This design was run with a modified .lib file in place of the original IHP SG13G2 PDK's. Gate delays, capacitances and power were changed (see the excerpt below), so these are not the results of the original IHP SG13G2. The PDK's .lef, .gds and wire RC files are unchanged.

**src/rtl/afifo_byte_reader_pkg.sv**
```systemverilog
// Shared constants for the AFIFO byte reader: FIFO word geometry and FSM state encoding.
package afifo_byte_reader_pkg;

  localparam int unsigned WordW = 16;
  localparam int unsigned ByteW = 8;

  typedef enum logic [2:0] {
    ST_IDLE = 3'd0,
    ST_LOAD = 3'd1,
    ST_HIGH = 3'd2,
    ST_LOW  = 3'd3,
    ST_DONE = 3'd4
  } state_t;

endpackage

```
**src/rtl/afifo_byte_reader.sv**
```systemverilog
// Pulls a chunk of 16-bit words from an AFIFO read port and streams them out
// high byte first, prefetching the next word so a ready sink sees one byte per cycle.
module afifo_byte_reader
  import afifo_byte_reader_pkg::*;
#(
  parameter int unsigned CountW = 16
) (
  input  logic              clk,
  input  logic              rst_,
  input  logic              start_trigger,
  input  logic [CountW-1:0] chunk_words,
  input  logic              abort,
  output logic              busy,
  output logic              done,
  output logic              fifo_trigger,
  input  logic [WordW-1:0]  fifo_data,
  input  logic              fifo_ready,
  output logic [ByteW-1:0]  out_data,
  output logic              out_valid,
  input  logic              out_ready
);

  state_t              state;
  logic [CountW-1:0]   remaining;
  logic [WordW-1:0]    word;
  logic                more_c;

  // FIFO pop must coincide with fifo_ready in the same cycle, so it is decoded combinationally.
  always_comb begin
    more_c       = remaining > CountW'(1);
    fifo_trigger = 1'b0;
    if (!abort && fifo_ready) begin
      case (state)
        ST_LOAD: fifo_trigger = 1'b1;
        ST_LOW:  fifo_trigger = out_ready && more_c;
        default: fifo_trigger = 1'b0;
      endcase
    end
  end

  // Outputs are loaded on each transition with the values of the state being entered.
  always_ff @(posedge clk or negedge rst_) begin
    if (!rst_) begin
      state     <= ST_IDLE;
      remaining <= '0;
      word      <= '0;
      busy      <= 1'b0;
      done      <= 1'b0;
      out_valid <= 1'b0;
      out_data  <= '0;
    end else if (abort && state != ST_IDLE) begin
      state     <= ST_IDLE;
      remaining <= '0;
      word      <= '0;
      busy      <= 1'b0;
      done      <= 1'b0;
      out_valid <= 1'b0;
      out_data  <= '0;
    end else begin
      case (state)
        ST_IDLE: begin
          if (start_trigger) begin
            busy <= 1'b1;
            if (chunk_words != '0) begin
              remaining <= chunk_words;
              state     <= ST_LOAD;
            end else begin
              done  <= 1'b1;
              state <= ST_DONE;
            end
          end
        end
        ST_LOAD: begin
          if (fifo_trigger) begin
            word      <= fifo_data;
            out_data  <= fifo_data[WordW-1 -: ByteW];
            out_valid <= 1'b1;
            state     <= ST_HIGH;
          end
        end
        ST_HIGH: begin
          if (out_ready) begin
            out_data <= word[ByteW-1:0];
            state    <= ST_LOW;
          end
        end
        ST_LOW: begin
          if (out_ready) begin
            remaining <= remaining - CountW'(1);
            if (!more_c) begin
              done      <= 1'b1;
              out_valid <= 1'b0;
              out_data  <= '0;
              state     <= ST_DONE;
            end else if (fifo_trigger) begin
              word     <= fifo_data;
              out_data <= fifo_data[WordW-1 -: ByteW];
              state    <= ST_HIGH;
            end else begin
              out_valid <= 1'b0;
              out_data  <= '0;
              state     <= ST_LOAD;
            end
          end
        end
        ST_DONE: begin
          done  <= 1'b0;
          busy  <= 1'b0;
          state <= ST_IDLE;
        end
        default: state <= ST_IDLE;
      endcase
    end
  end

endmodule

```
**config.mk**
```make
export PLATFORM = ihp-sg13g2
export DESIGN_NAME = afifo_byte_reader
export DESIGN_NICKNAME = d
export VERILOG_FILES = /design/src/rtl/afifo_byte_reader_pkg.sv /design/src/rtl/afifo_byte_reader.sv
export SDC_FILE = /design/constraint.sdc
export NUM_CORES = 1
export LEC_CHECK = 0
export ABC_AREA = 1
export BUFFER_PORTS_ARGS = -buffer_cell sg13g2_buf_2
export CORE_UTILIZATION = 60
export DETAILED_ROUTE_END_ITERATION = 10
export LIB_FILES = /design/modified/sg13g2_stdcell_typ_1p20V_25C.lib
export PLACE_DENSITY = 0.87
export SLEW_MARGIN = 10
export SYNTH_ARGS = -nofsm -noshare
export SYNTH_HDL_FRONTEND = slang
export SYNTH_SLANG_ARGS = --single-unit
```
**constraint.sdc**
```tcl
create_clock -name clk -period 3 [get_ports clk]
set_input_delay 0.6 -clock clk [delete_from_list [all_inputs] [get_ports clk]]
set_output_delay 0.6 -clock clk [all_outputs]
set_load 0.02 [all_outputs]
```
**ihp-sg13g2_excerpts/config.mk**
```make
# Excerpt of ihp-sg13g2/config.mk
# A value set with ?= is a default, which the design's own settings replace.
export DONT_USE_CELLS += \
sg13g2_lgcp_1 \
sg13g2_sighold \
sg13g2_slgcp_1 \
sg13g2_dfrbp_2
export IO_PLACER_V ?= Metal2
export IO_PLACER_H ?= Metal3
export CORE_MARGIN ?= 17.5
export PLACE_DENSITY ?= 0.65
export MIN_ROUTING_LAYER    ?= Metal2
export MAX_ROUTING_LAYER    ?= Metal5
```
**ihp-sg13g2_excerpts/tech.lef**
```lef
# Excerpt of ihp-sg13g2/lef/sg13g2_tech.lef
LAYER Metal2
  TYPE ROUTING ;
  DIRECTION VERTICAL ;
  PITCH 0.48 ;
  WIDTH 0.20 ;
END Metal2
LAYER Metal3
  TYPE ROUTING ;
  DIRECTION HORIZONTAL ;
  PITCH 0.42 ;
  WIDTH 0.20 ;
END Metal3
LAYER Metal4
  TYPE ROUTING ;
  DIRECTION VERTICAL ;
  PITCH 0.48 ;
  WIDTH 0.20 ;
END Metal4
LAYER Metal5
  TYPE ROUTING ;
  DIRECTION HORIZONTAL ;
  PITCH 0.42 ;
  WIDTH 0.20 ;
END Metal5
# Excerpt of ihp-sg13g2/lef/sg13g2_stdcell.lef
SITE CoreSite
  CLASS CORE ;
  SIZE 0.48 BY 3.78 ;
END CoreSite
```
**ihp-sg13g2_excerpts/setRC.tcl**
```tcl
# Excerpt of ihp-sg13g2/setRC.tcl
# Resistance in kohm and capacitance in pF, per um of wire. Final timing uses extracted values instead.
set_layer_rc -layer Metal2 -resistance 2.53519E-03 -capacitance 1.69121E-04
set_layer_rc -layer Metal3 -resistance 1.54329E-03 -capacitance 1.82832E-04
set_layer_rc -layer Metal4 -resistance 6.31424E-04 -capacitance 1.66454E-04
set_layer_rc -layer Metal5 -resistance 6.84051E-04 -capacitance 8.57431E-05
set_wire_rc -signal -resistance 2.07259E-03 -capacitance 1.73072E-04
set_wire_rc -clock -resistance 2.48603E-03 -capacitance 1.44812E-04
```
**ihp-sg13g2_excerpts/modified/cells.lib**
```liberty
/* modified .lib: these are not the original PDK's values */
/* An excerpt, not the whole library; the values are the modified ones that the flow read. Cells:
   for some kinds of gate, the type with the most instances after synthesis of run 1. Some cells of
   the worst setup path after layout of run 1 are included. Delay tables are given for some arcs of
   that path, cut to the rows and columns near its slews and loads. Further tables are examples,
   with their first few index points only. Everything else is left out. */
/* /design/modified/sg13g2_stdcell_typ_1p20V_25C.lib (modified) */
library (sg13g2_stdcell_typ_1p20V_25C) {
  delay_model : table_lookup;
  capacitive_load_unit (1,pf);
  leakage_power_unit : "1pW";
  time_unit : "1ns";
  voltage_unit : "1V";
  nom_voltage : 1.2;
  power_lut_template (POWER_7x7ds1) {
    variable_1 : input_transition_time;
    variable_2 : total_output_net_capacitance;
  }
  lu_table_template (TIMING_DELAY_7x7ds1) {
    variable_1 : input_net_transition;
    variable_2 : total_output_net_capacitance;
  }
  power_lut_template (passive_POWER_7x1ds1) {
    variable_1 : input_transition_time;
  }
  cell (sg13g2_a22oi_1) {
    area : 10.8486;
    cell_leakage_power : 77.7644;
    pin (Y) {
      direction : "output";
      function : "!((A1*A2)+(B1*B2))";
      timing () {
        related_pin : "A1";
        timing_sense : negative_unate;
        timing_type : combinational;
        cell_rise (TIMING_DELAY_7x7ds1) {
          index_1 ("0.0186, 0.0966");
          index_2 ("0.001, 0.0234");
          values ( \
            "0.0513715, 0.176272", \
            "0.0779266, 0.207913" \
          );
        }
      }
    }
    pin (A1) {
      direction : "input";
      capacitance : 0.00394158;
      rise_capacitance : 0.00391232;
      fall_capacitance : 0.00397085;
    }
    pin (A2) {
      direction : "input";
      capacitance : 0.00393153;
      rise_capacitance : 0.00399677;
      fall_capacitance : 0.0038663;
    }
    pin (B1) {
      direction : "input";
      capacitance : 0.00385809;
      rise_capacitance : 0.00403231;
      fall_capacitance : 0.00368389;
    }
    pin (B2) {
      direction : "input";
      capacitance : 0.00382955;
      rise_capacitance : 0.00391006;
      fall_capacitance : 0.00374904;
    }
  }
  cell (sg13g2_buf_2) {
    area : 9.072;
    pin (X) {
      direction : "output";
      function : "A";
      timing () {
        related_pin : "A";
        timing_sense : positive_unate;
        timing_type : combinational;
        cell_fall (TIMING_DELAY_7x7ds1) {
          index_1 ("0.0186, 0.0966");
          index_2 ("0.001, 0.0468, 0.078");
          values ( \
            "0.0427334, 0.0857976, 0.110394", \
            "0.0681301, 0.112104, 0.13676" \
          );
        }
      }
    }
    pin (A) {
      direction : "input";
      capacitance : 0.00259307;
      rise_capacitance : 0.00263637;
      fall_capacitance : 0.00254976;
    }
  }
  cell (sg13g2_buf_8) {
    area : 23.5872;
    cell_leakage_power : 685.763;
    pin (X) {
      direction : "output";
      function : "A";
    }
    pin (A) {
      direction : "input";
      capacitance : 0.00848012;
      rise_capacitance : 0.00862176;
      fall_capacitance : 0.00833849;
    }
  }
  cell (sg13g2_dfrbpq_1) {
    area : 48.9888;
    cell_leakage_power : 454.359;
    pin (Q) {
      direction : "output";
      function : "IQ";
      timing () {
        related_pin : "CLK";
        timing_sense : non_unate;
        timing_type : rising_edge;
        cell_fall (TIMING_DELAY_7x7ds1) {
          index_1 ("0.0186, 0.0966");
          index_2 ("0.0234, 0.039, 0.0648");
          values ( \
            "0.2133, 0.248606, 0.306876", \
            "0.25179, 0.287235, 0.345475" \
          );
        }
      }
    }
    pin (CLK) {
      direction : "input";
      capacitance : 0.00299125;
      rise_capacitance : 0.0032069;
      fall_capacitance : 0.00273967;
      internal_power () {
        rise_power (passive_POWER_7x1ds1) {
          index_1 ("0.0186, 0.0966");
          values ( \
            "0.013919, 0.0134322" \
          );
        }
      }
    }
    pin (D) {
      direction : "input";
      capacitance : 0.00153319;
      rise_capacitance : 0.00152229;
      fall_capacitance : 0.0015441;
    }
    pin (RESET_B) {
      direction : "input";
      capacitance : 0.00549359;
      rise_capacitance : 0.00550432;
      fall_capacitance : 0.00548465;
    }
    ff (IQ,IQN) {
      clear : "RESET_B'";
      clocked_on : "CLK";
      next_state : "D";
    }
  }
  cell (sg13g2_inv_1) {
    area : 5.4432;
    cell_leakage_power : 45.9923;
    pin (Y) {
      direction : "output";
      function : "!(A)";
      timing () {
        related_pin : "A";
        timing_sense : negative_unate;
        timing_type : combinational;
        cell_fall (TIMING_DELAY_7x7ds1) {
          index_1 ("0.0186, 0.0966");
          index_2 ("0.001, 0.0234, 0.039");
          values ( \
            "0.0163047, 0.0591615, 0.0874186", \
            "0.032541, 0.096637, 0.127495" \
          );
        }
      }
      internal_power () {
        related_pin : "A";
        rise_power (POWER_7x7ds1) {
          index_1 ("0.0186, 0.0966");
          index_2 ("0.001, 0.0234, 0.039");
          values ( \
            "0.00162466, 0.00208921, 0.00208282", \
            "0.00162417, 0.00183061, 0.00191264" \
          );
        }
      }
    }
    pin (A) {
      direction : "input";
      capacitance : 0.00338359;
      rise_capacitance : 0.00344466;
      fall_capacitance : 0.00332254;
    }
  }
  cell (sg13g2_nand2_1) {
    area : 7.2576;
    cell_leakage_power : 55.247;
    pin (Y) {
      direction : "output";
      function : "!(A*B)";
      timing () {
        related_pin : "B";
        timing_sense : negative_unate;
        timing_type : combinational;
        cell_fall (TIMING_DELAY_7x7ds1) {
          index_1 ("0.0186, 0.0966");
          index_2 ("0.001, 0.0234");
          values ( \
            "0.0262957, 0.0961313", \
            "0.0447708, 0.123795" \
          );
        }
      }
      internal_power () {
        related_pin : "B";
        rise_power (POWER_7x7ds1) {
          index_1 ("0.0186, 0.0966, 0.174");
          index_2 ("0.001, 0.0234, 0.039");
          values ( \
            "0.00243605, 0.0026203, 0.00258948", \
            "0.00224554, 0.0024503, 0.00245679", \
            "0.00239083, 0.00237329, 0.00241963" \
          );
        }
      }
    }
    pin (A) {
      direction : "input";
      capacitance : 0.00366513;
      rise_capacitance : 0.0037181;
      fall_capacitance : 0.00361216;
    }
    pin (B) {
      direction : "input";
      capacitance : 0.00378221;
      rise_capacitance : 0.00393196;
      fall_capacitance : 0.00363245;
    }
  }
  cell (sg13g2_nand2_2) {
    area : 10.8864;
    pin (Y) {
      direction : "output";
      function : "!(A*B)";
      timing () {
        related_pin : "A";
        timing_sense : negative_unate;
        timing_type : combinational;
        cell_rise (TIMING_DELAY_7x7ds1) {
          index_1 ("0.0186, 0.0966");
          index_2 ("0.001, 0.0468");
          values ( \
            "0.0153336, 0.0650198", \
            "0.0292289, 0.097014" \
          );
        }
      }
    }
    pin (A) {
      direction : "input";
      capacitance : 0.00710136;
      rise_capacitance : 0.00721896;
      fall_capacitance : 0.00698377;
    }
    pin (B) {
      direction : "input";
      capacitance : 0.00725568;
      rise_capacitance : 0.00755943;
      fall_capacitance : 0.00695192;
    }
  }
  cell (sg13g2_nand3_1) {
    area : 9.072;
    pin (Y) {
      direction : "output";
      function : "!(A*B*C)";
      timing () {
        related_pin : "A";
        timing_sense : negative_unate;
        timing_type : combinational;
        cell_rise (TIMING_DELAY_7x7ds1) {
          index_1 ("0.0186, 0.0966");
          index_2 ("0.001, 0.0234");
          values ( \
            "0.019214, 0.0670404", \
            "0.0369707, 0.099276" \
          );
        }
      }
    }
    pin (A) {
      direction : "input";
      capacitance : 0.00365731;
      rise_capacitance : 0.00370299;
      fall_capacitance : 0.00361163;
    }
    pin (B) {
      direction : "input";
      capacitance : 0.00382205;
      rise_capacitance : 0.00395594;
      fall_capacitance : 0.00368817;
    }
    pin (C) {
      direction : "input";
      capacitance : 0.00378355;
      rise_capacitance : 0.00393732;
      fall_capacitance : 0.00362977;
    }
  }
  cell (sg13g2_nor2_1) {
    area : 7.2576;
    cell_leakage_power : 41.4618;
    pin (Y) {
      direction : "output";
      function : "!(A+B)";
      timing () {
        related_pin : "B";
        timing_sense : negative_unate;
        timing_type : combinational;
        cell_rise (TIMING_DELAY_7x7ds1) {
          index_1 ("0.0186, 0.0966, 0.174");
          index_2 ("0.001, 0.0234");
          values ( \
            "0.0414691, 0.196424", \
            "0.0682324, 0.23773", \
            "0.0826888, 0.276645" \
          );
        }
      }
    }
    pin (A) {
      direction : "input";
      capacitance : 0.00398329;
      rise_capacitance : 0.00394596;
      fall_capacitance : 0.00402063;
    }
    pin (B) {
      direction : "input";
      capacitance : 0.00382397;
      rise_capacitance : 0.00392053;
      fall_capacitance : 0.0037274;
    }
  }
  cell (sg13g2_o21ai_1) {
    area : 9.072;
    cell_leakage_power : 74.7176;
    pin (Y) {
      direction : "output";
      function : "!((A1+A2)*B1)";
      timing () {
        related_pin : "A1";
        timing_sense : negative_unate;
        timing_type : combinational;
        cell_rise (TIMING_DELAY_7x7ds1) {
          index_1 ("0.0186, 0.0966, 0.174");
          index_2 ("0.001, 0.0234");
          values ( \
            "0.0601573, 0.201264", \
            "0.0858135, 0.230429", \
            "0.102496, 0.255389" \
          );
        }
      }
    }
    pin (A1) {
      direction : "input";
      capacitance : 0.00468645;
      rise_capacitance : 0.00481521;
      fall_capacitance : 0.0045577;
    }
    pin (A2) {
      direction : "input";
      capacitance : 0.00464343;
      rise_capacitance : 0.00490328;
      fall_capacitance : 0.00438359;
    }
    pin (B1) {
      direction : "input";
      capacitance : 0.00446139;
      rise_capacitance : 0.00458647;
      fall_capacitance : 0.0043363;
    }
  }
  cell (sg13g2_or4_1) {
    area : 14.5152;
    cell_leakage_power : 80.6709;
    pin (X) {
      direction : "output";
      function : "(A+B+C+D)";
      timing () {
        related_pin : "A";
        timing_sense : positive_unate;
        timing_type : combinational;
        cell_rise (TIMING_DELAY_7x7ds1) {
          index_1 ("0.0186, 0.0966, 0.174");
          index_2 ("0.001, 0.0234");
          values ( \
            "0.043232, 0.0878022", \
            "0.0708032, 0.115276", \
            "0.0898554, 0.135118" \
          );
        }
      }
    }
    pin (A) {
      direction : "input";
      capacitance : 0.00377826;
      rise_capacitance : 0.00379749;
      fall_capacitance : 0.00375903;
    }
    pin (B) {
      direction : "input";
      capacitance : 0.00364584;
      rise_capacitance : 0.00369709;
      fall_capacitance : 0.00359461;
    }
    pin (C) {
      direction : "input";
      capacitance : 0.00359801;
      rise_capacitance : 0.00367244;
      fall_capacitance : 0.00352359;
    }
    pin (D) {
      direction : "input";
      capacitance : 0.00347814;
      rise_capacitance : 0.00363039;
      fall_capacitance : 0.00332589;
    }
  }
  cell (sg13g2_xnor2_1) {
    area : 14.5152;
    cell_leakage_power : 114.913;
    pin (Y) {
      direction : "output";
      function : "!(A^B)";
      timing () {
        related_pin : "A";
        timing_sense : non_unate;
        timing_type : combinational;
        cell_rise (TIMING_DELAY_7x7ds1) {
          index_1 ("0.0186, 0.0966");
          index_2 ("0.001, 0.0234");
          values ( \
            "0.0571159, 0.195736", \
            "0.0860347, 0.229512" \
          );
        }
      }
    }
    pin (A) {
      direction : "input";
      capacitance : 0.00742076;
      rise_capacitance : 0.00746457;
      fall_capacitance : 0.00737695;
    }
    pin (B) {
      direction : "input";
      capacitance : 0.00671657;
      rise_capacitance : 0.00674469;
      fall_capacitance : 0.00668845;
    }
  }
}
```
# results with the modified .lib
* Use of the excerpt's cells after synthesis of run 1
Cells by type:
- nand2_1 | count 114, area 827.4 µm²
- inv_1 | count 59, area 321.1 µm²
- nand3_1 | count 47, area 426.4 µm²
- dfrbpq_1 | count 38, area 1861.6 µm²
- o21ai_1 | count 34, area 308.4 µm²
- nor2_1 | count 9, area 65.3 µm²
- nand2_2 | count 6, area 65.3 µm²
- buf_8 | count 3, area 70.8 µm²
- a22oi_1 | count 2, area 21.7 µm²
- or4_1 | count 1, area 14.5 µm²
- xnor2_1 | count 1, area 14.5 µm²
- buf_2 | count 1, area 9.1 µm²
- types not in the excerpt (12) | count 29, area 281.2 µm²
- total | count 344, area 4287.4 µm²

* Slew, load and delay along the final worst setup path of run 1
Loads are pin plus wire capacitance. Wire resistance can move a delay away from a plain table lookup.
Start of the path: kind reg-to-output, launch clock arrival 0.1509 ns
Arc by arc:
- dfrbpq_1 | timing arc CLK to Q, edge in and out rise to fall, input wire delay 0.0000 ns, slew at the input 0.0270 ns, fanout 5, output load 0.0336 pF, cell delay 0.2404 ns, output arrival 0.3913 ns
- nor2_1 | timing arc B to Y, edge in and out fall to rise, input wire delay 0.0003 ns, slew at the input 0.1106 ns, fanout 1, output load 0.0049 pF, cell delay 0.1010 ns, output arrival 0.4926 ns
- nand2_1 | timing arc B to Y, edge in and out rise to fall, input wire delay 0.0000 ns, slew at the input 0.0850 ns, fanout 1, output load 0.0052 pF, cell delay 0.0564 ns, output arrival 0.5491 ns
- nor2_1 | timing arc B to Y, edge in and out fall to rise, input wire delay 0.0000 ns, slew at the input 0.0386 ns, fanout 2, output load 0.0169 pF, cell delay 0.1608 ns, output arrival 0.7099 ns
- nand2_1 | timing arc A to Y, edge in and out rise to fall, input wire delay 0.0003 ns, slew at the input 0.1803 ns, fanout 2, output load 0.0105 pF, cell delay 0.0933 ns, output arrival 0.8035 ns
- nand3_1 | timing arc A to Y, edge in and out fall to rise, input wire delay 0.0002 ns, slew at the input 0.0718 ns, fanout 1, output load 0.0042 pF, cell delay 0.0396 ns, output arrival 0.8433 ns
- nand2_1 | timing arc A to Y, edge in and out rise to fall, input wire delay 0.0000 ns, slew at the input 0.0324 ns, fanout 2, output load 0.0127 pF, cell delay 0.0637 ns, output arrival 0.9070 ns
- nand2_2 | timing arc A to Y, edge in and out fall to rise, input wire delay 0.0002 ns, slew at the input 0.0649 ns, fanout 4, output load 0.0190 pF, cell delay 0.0472 ns, output arrival 0.9544 ns
- inv_1 | timing arc A to Y, edge in and out rise to fall, input wire delay 0.0001 ns, slew at the input 0.0408 ns, fanout 2, output load 0.0063 pF, cell delay 0.0325 ns, output arrival 0.9870 ns
- buf_2 | timing arc A to X, edge in and out fall to fall, input wire delay 0.0000 ns, slew at the input 0.0238 ns, fanout 1, output load 0.0240 pF, cell delay 0.0658 ns, output arrival 1.0529 ns
End of the path: data arrival time 1.0533 ns, required time 2.4000 ns, path slack 1.3467 ns

# results with the modified .lib
==> impl_metrics.ini, run 1 <==
[floorplanning]
start_util = 0.643
die_h_um = 120
ios = 50
die-area_mm2 = 0.0143
dieWidth_um = 120
tap_cells = 0
row_count = 21
core_area_mm2 = 0.00667

[yosys]
yosys.area.top_type = dfrbpq_1
synthMostInstantiatedCell = nand2_1
synth-xor-area-share = 0.00339
synth-compound-area-share = 0.0842
synth_area_leaders = dfrbpq_1, nand2_1, nand3_1, inv_1, o21ai_1
ys_warn_count = 1
synth_flop_cell = dfrbpq_1
synth_top_area_share = 0.434
synth-seq-cells = 38
synthMuxAreaShare = 0
ys_seq_area_frac = 0.434
syn_nets = 382
synth.cell_area_mm2 = 0.00429
syn_avg_cell_area_um2 = 12.5
netlist_instances = 344
synth_cell_types = 24
synth_comb_area_leader = simple AND/OR/NAND/NOR gates
synthSimpleGateAreaFrac = 0.362
synth_common_cells = nand2_1, inv_1, nand3_1

[power]
cellInternalPower_uw = 1840
p_sw_uw = 852
switching_share = 0.316
vdd.ir_drop.worst_uv = 6740
clkPwrFrac = 0.125
cellPowerDensity_mw_per_mm2 = 553
p_comb_frac = 0.370
power_uw = 2690
p_leak_uw = 0.0893
pwr-share-seq = 0.505

[detailed_routing]
wirelength_um = 8420
avgViaCountPerCell = 5.53
vias = 2279
firstDrtPassIters = 4
drt_iter0_drc = 163
antenna_left = 0
metal2Wirelength_um = 4570
wire_per_inst_um = 20.4
dr_wl_metal3_um = 3690
wl_metal4_um = 162
drc = 0

[critical_path]
r2r_setup_slack_ns = 1.56
end_kind = output port
crit_type = reg2out
worst_ep_arrival_time_ns = 1.05
worstPathRequired_ns = 2.40
crit_path_start_kind = register
rr_startpoint = state[0]$_DFFE_PN0P_
startpoint = remaining[3]$_DFFE_PN0P_
critPathMaxFanout = 5

[finish]
diodes = 0
drive_gt1_frac = 0.184
finalNetCount = 450
fin_cells = 412
synthToLayoutAreaGrowth_pct = 13.7

[grt]
grt_pass1_wl_um = 13700
grt_pass1_vias = 2330
overflow = 0
grt_max_degree = 9
antenna_found_initial = 0
grtUsageTotal = 0.0856

[timing]
drv_fanout = 0
finalHoldViolCount = 0
rsz0062_at_grt = false
finalSetupTns_ns = 0
setup_viol = 0
finalWorstSetupSlack_ns = 1.35
fin_skew_ns = 0.00745
relSlewSlack = 0.908
fin_crit_ns = 1.65
timing.fmax_mhz = 605
maxSlewViolCount = 0
worst_pin_slew_ns = 0.232
min_period_over_period = 0.551

[placed_design]
gp_congestion = 0.485
dp_hpwl_um = 6780
placedCellCount = 401
dp_slack_ns = 1.36
place.port_buffers = 49

[clocking]
clockRootBuffer = buf_4
clock_path_buffers = 2
clk_pin_slew_worst_paths_ns = 0.03
cts_resized = 0
holdBufCountCts = 0
htree_levels = 3
clk-insertion-delay-late_ns = 0.16
cts_buffers = 9
cts_sinks = 38
postCtsSetupBuffers = 0
cts_tree = done

[hold_path]
hold_path.class = reg2reg
worstHoldStart = out_data[3]$_DFFE_PN0P_

[run_status]
status = completed

[flow_run]
cap_violations = 0
==> metrics by stage <==
| step | util | instance area [µm²] | hold slack (ns) |
|---|---|---|---|
| 2_1_floorplan | - | 4290 | 0.278 |
| 3_3_place_gp | 0.710 | 4730 | 0.267 |
| 3_5_place_dp | 0.710 | 4730 | 0.268 |
| 4_1_cts | 0.731 | 4870 | 0.278 |
| 5_1_grt | 0.731 | 4870 | 0.300 |
| 6_report | 0.731 | 4870 | 0.275 |
==> final timing paths <==
| path | endpoint | cells past startpoint |
|---|---|---|
| setup / recovery | fifo_trigger | 9 |
| hold / removal | out_data[3]$_DFFE_PN0P_ | 2 |
| setup reg to reg | remaining[7]$_DFFE_PN0P_ | 12 |
| hold reg to reg | out_data[3]$_DFFE_PN0P_ | 2 |
| max in group asynchronous | remaining[3]$_DFFE_PN0P_ | 3 |
| min in group asynchronous | word[3]$_DFFE_PN0P_ | 1 |
==> cell usage in the layout (no fill, tap or decap), types with 2 or more instances in the layout <==
master    count
inv_2         7
buf_2        49
buf_4         9
inv_1        61
dfrbpq_1     38
nand4_1       5
o21ai_1      34
nand3_1      47
nor2_2        3
nand2_1     114
a21oi_1       2
nand2b_1      3
a22oi_1       2
nor2_1        9
nand2_2       6
buf_1        16
==> power groups by stage <==
stage	combinational (µW)	sequential, µW	clock (µW)
floorplan	779	1380	0
global route	1100	1380	359
finish	998	1360	336
detailed placement	985	1370	0
global placement	958	1360	0
CTS	993	1360	339
==> critical path: stages, from the launching register on <==
cell      delay, ns
dfrbpq_1       0.24
nor2_1         0.10
nand2_1        0.06
nor2_1         0.16
nand2_1        0.09
nand3_1        0.04
nand2_1        0.06
nand2_2        0.05
inv_1          0.03
buf_2          0.07
==> area by class of cell <==
cell class,count,area [µm²]
clock inverters,2,10.9
inverters,67,383
repair buffers,65,561
multi-input cells,231,1930
flip-flops and latches,38,1860
clock buffers,9,131
fillers,337,1790
==> cells by family (layout without fill, tap and decap cells) <==
group                  after synthesis  count (layout)
AND/OR/NAND/NOR                    191             191
AO/OA/AOI/OAI                       39              39
XOR/XNOR                             1               1
buffers and inverters               75             143
flip-flops                          38              38
==> registers in the layout (all words and copies together) (netlist names) <==
name / count
remaining: 16
out_data: 8
word: 8
state: 3
busy: 1
done: 1
out_valid: 1
==> routing by layer <==
layer | GRT usage | up-vias | part of all wire
Metal5 | 0 | - | 0
Metal2 | 0.220 | 999 | 0.54
Metal4 | 0 | 0 | 0.019
Metal1 | - | 1245 | -
Metal3 | 0.133 | 35 | 0.44
Power figures use the tool's default switching activity.
==> inputs of run 2 (changes only) <==
- CORE_UTILIZATION: 60 -> 51
- PLACE_DENSITY: 0.87 -> 0.78
- clock period: 3 -> 1.4 ns (I/O delays scaled with it)
# results with the modified .lib
==> run 2 against run 1 <==
Net effect: non-clock buffer count is 6 higher; sequential power grew 120%; final cell count increased by 1.5%; core utilization is 11 points lower; setup slack got worse by 1.2 ns; register-to-register slack worse by 1.4 ns; first-iteration DRC count is 12% lower; die area grew 12%; sequential cell count is the same; clock skew decreased by 0.0039 ns; critical path depth grew 4.
==> impl_metrics.ini, run 2 (synthesis gave the netlist of run 1 again) <==
[flow_run]
cap_violations = 0

[grt]
grt_pass1_wl_um = 13800
grtUsageTotal = 0.0775
antenna_found_initial = 0
overflow = 0
grt_max_degree = 9
grt_pass1_vias = 2357

[clocking]
clk_pin_slew_worst_paths_ns = 0.03
cts_tree = done
cts_buffers = 9
htree_levels = 3
cts_sinks = 38
clockRootBuffer = buf_4
clock_path_buffers = 2
clk-insertion-delay-late_ns = 0.15

[detailed_routing]
wirelength_um = 8560
antenna_left = 0
drt_iter0_drc = 143
wire_per_inst_um = 20.5
firstDrtPassIters = 4
drc = 0
avgViaCountPerCell = 5.68
vias = 2376

[hold_path]
hold_path.class = in2reg
hold_path_depth = 3
worstHoldStart = fifo_data[4]

[placed_design]
dp_hpwl_um = 6930
place.port_buffers = 49
gp_congestion = 0.509

[finish]
finalNetCount = 456
reg_top3 = remaining x16, out_data x8, word x8
largest_reg_flops = 16
diodes = 0
most-common-layout-cells = nand2_1, inv_1, buf_2, nand3_1, dfrbpq_1
utilization = 0.622
synthToLayoutAreaGrowth_pct = 15.0
drive_gt1_frac = 0.199
mostFrequentLayoutCell = nand2_1
regMostFlops = remaining

[critical_path]
crit_path_start_kind = register
startpoint = state[1]$_DFFE_PN0P_
worst_ep_arrival_time_ns = 1.29
r2r_setup_slack_ns = 0.13
critPathMaxFanout = 8
crit_type = reg2reg
rr_startpoint = state[1]$_DFFE_PN0P_
ff2ff_path_depth = 13
worstPathRequired_ns = 1.42
end_kind = register

[timing]
fin_skew_ns = 0.00351
setup_viol = 0
relSlewSlack = 0.914
timing.fmax_mhz = 786
fin_crit_ns = 1.27
worst_pin_slew_ns = 0.216
min_period_over_period = 0.908
drv_fanout = 0
finalHoldViolCount = 0
maxSlewViolCount = 0

[power]
vdd.ir_drop.worst_uv = 11900
p_leak_uw = 0.130
power_uw = 5860
cellPowerDensity_mw_per_mm2 = 1190

[floorplanning]
dieWidth_um = 127
die_h_um = 127
row_count = 23
tap_cells = 0
die-area_mm2 = 0.0161
start_util = 0.541
ios = 50
core_area_mm2 = 0.00793

[run_status]
status = completed
-- run 2: cell count changes in the layout (fill, tap and decap cells not counted), sizes merged --
cell / delta
buf: +6
-- run 2: area by class of cell --
type | instances | area (µm²)
clock inverter | 2 | 10.9
timing repair buffer | 71 | 610
clock buffer | 9 | 131
fill | 450 | 3000
sequential | 38 | 1870
multi-input combinational | 231 | 1930
inverter | 67 | 383
-- run 2: worst paths after layout --
kind | endpoint
worst max-delay path | remaining[8]$_DFFE_PN0P_
worst max register to register | remaining[8]$_DFFE_PN0P_
worst min register to register | out_data[1]$_DFFE_PN0P_
max in group asynchronous | remaining[3]$_DFFE_PN0P_
min in group asynchronous | out_data[4]$_DFFE_PN0P_
worst min-delay path | word[4]$_DFFE_PN0P_
-- run 2: timing repair --
action / CTS / global route
hold buffers: 0 / 0
hold endpoints to repair: 0 / 0
setup buffers: 0 / 3
gates resized for setup: 0 / 4
endpoints found under the setup margin: 0 / 13
-- run 2: critical path, cell delays in order, from the launching register on --
cell	delay [ns]
dfrbpq_1	0.22
inv_1	0.05
nand3_1	0.04
nand2_2	0.11
nand3_1	0.08
o21ai_1	0.07
inv_2	0.05
nand2_2	0.10
inv_2	0.08
nand2_2	0.07
inv_2	0.06
buf_2	0.10
nand3_1	0.08
o21ai_1	0.04
-- run 2: power breakdown --
part,total (µW),internal (µW),switching [µW]
clock,720,457,263
sequential,2930,2690,237
combinational,2210,883,1330
total,5860,4030,1830
-- run 2: stage by stage --
step	cells	area (µm²)	hold slack [ns]	setup TNS, ns	setup slack [ns]
global route	418	4930	0.248	-0.0170	-0.0170
CTS	415	4900	0.256	0	0.0741
detailed placement	404	4760	0.268	0	0.0917
floorplan	344	4290	0.278	0	0.324
finish	418	4930	0.263	0	0.128
global placement	404	4760	0.268	0	0.123
-- run 2: per-layer routing --
metal   wire length [µm]  track usage  vias to the layer above
Metal5                 0            0                        -
Metal4               419            0                        0
Metal3              3660        0.121                       85
Metal2              4480        0.199                     1040
Metal1                 -            -                     1251
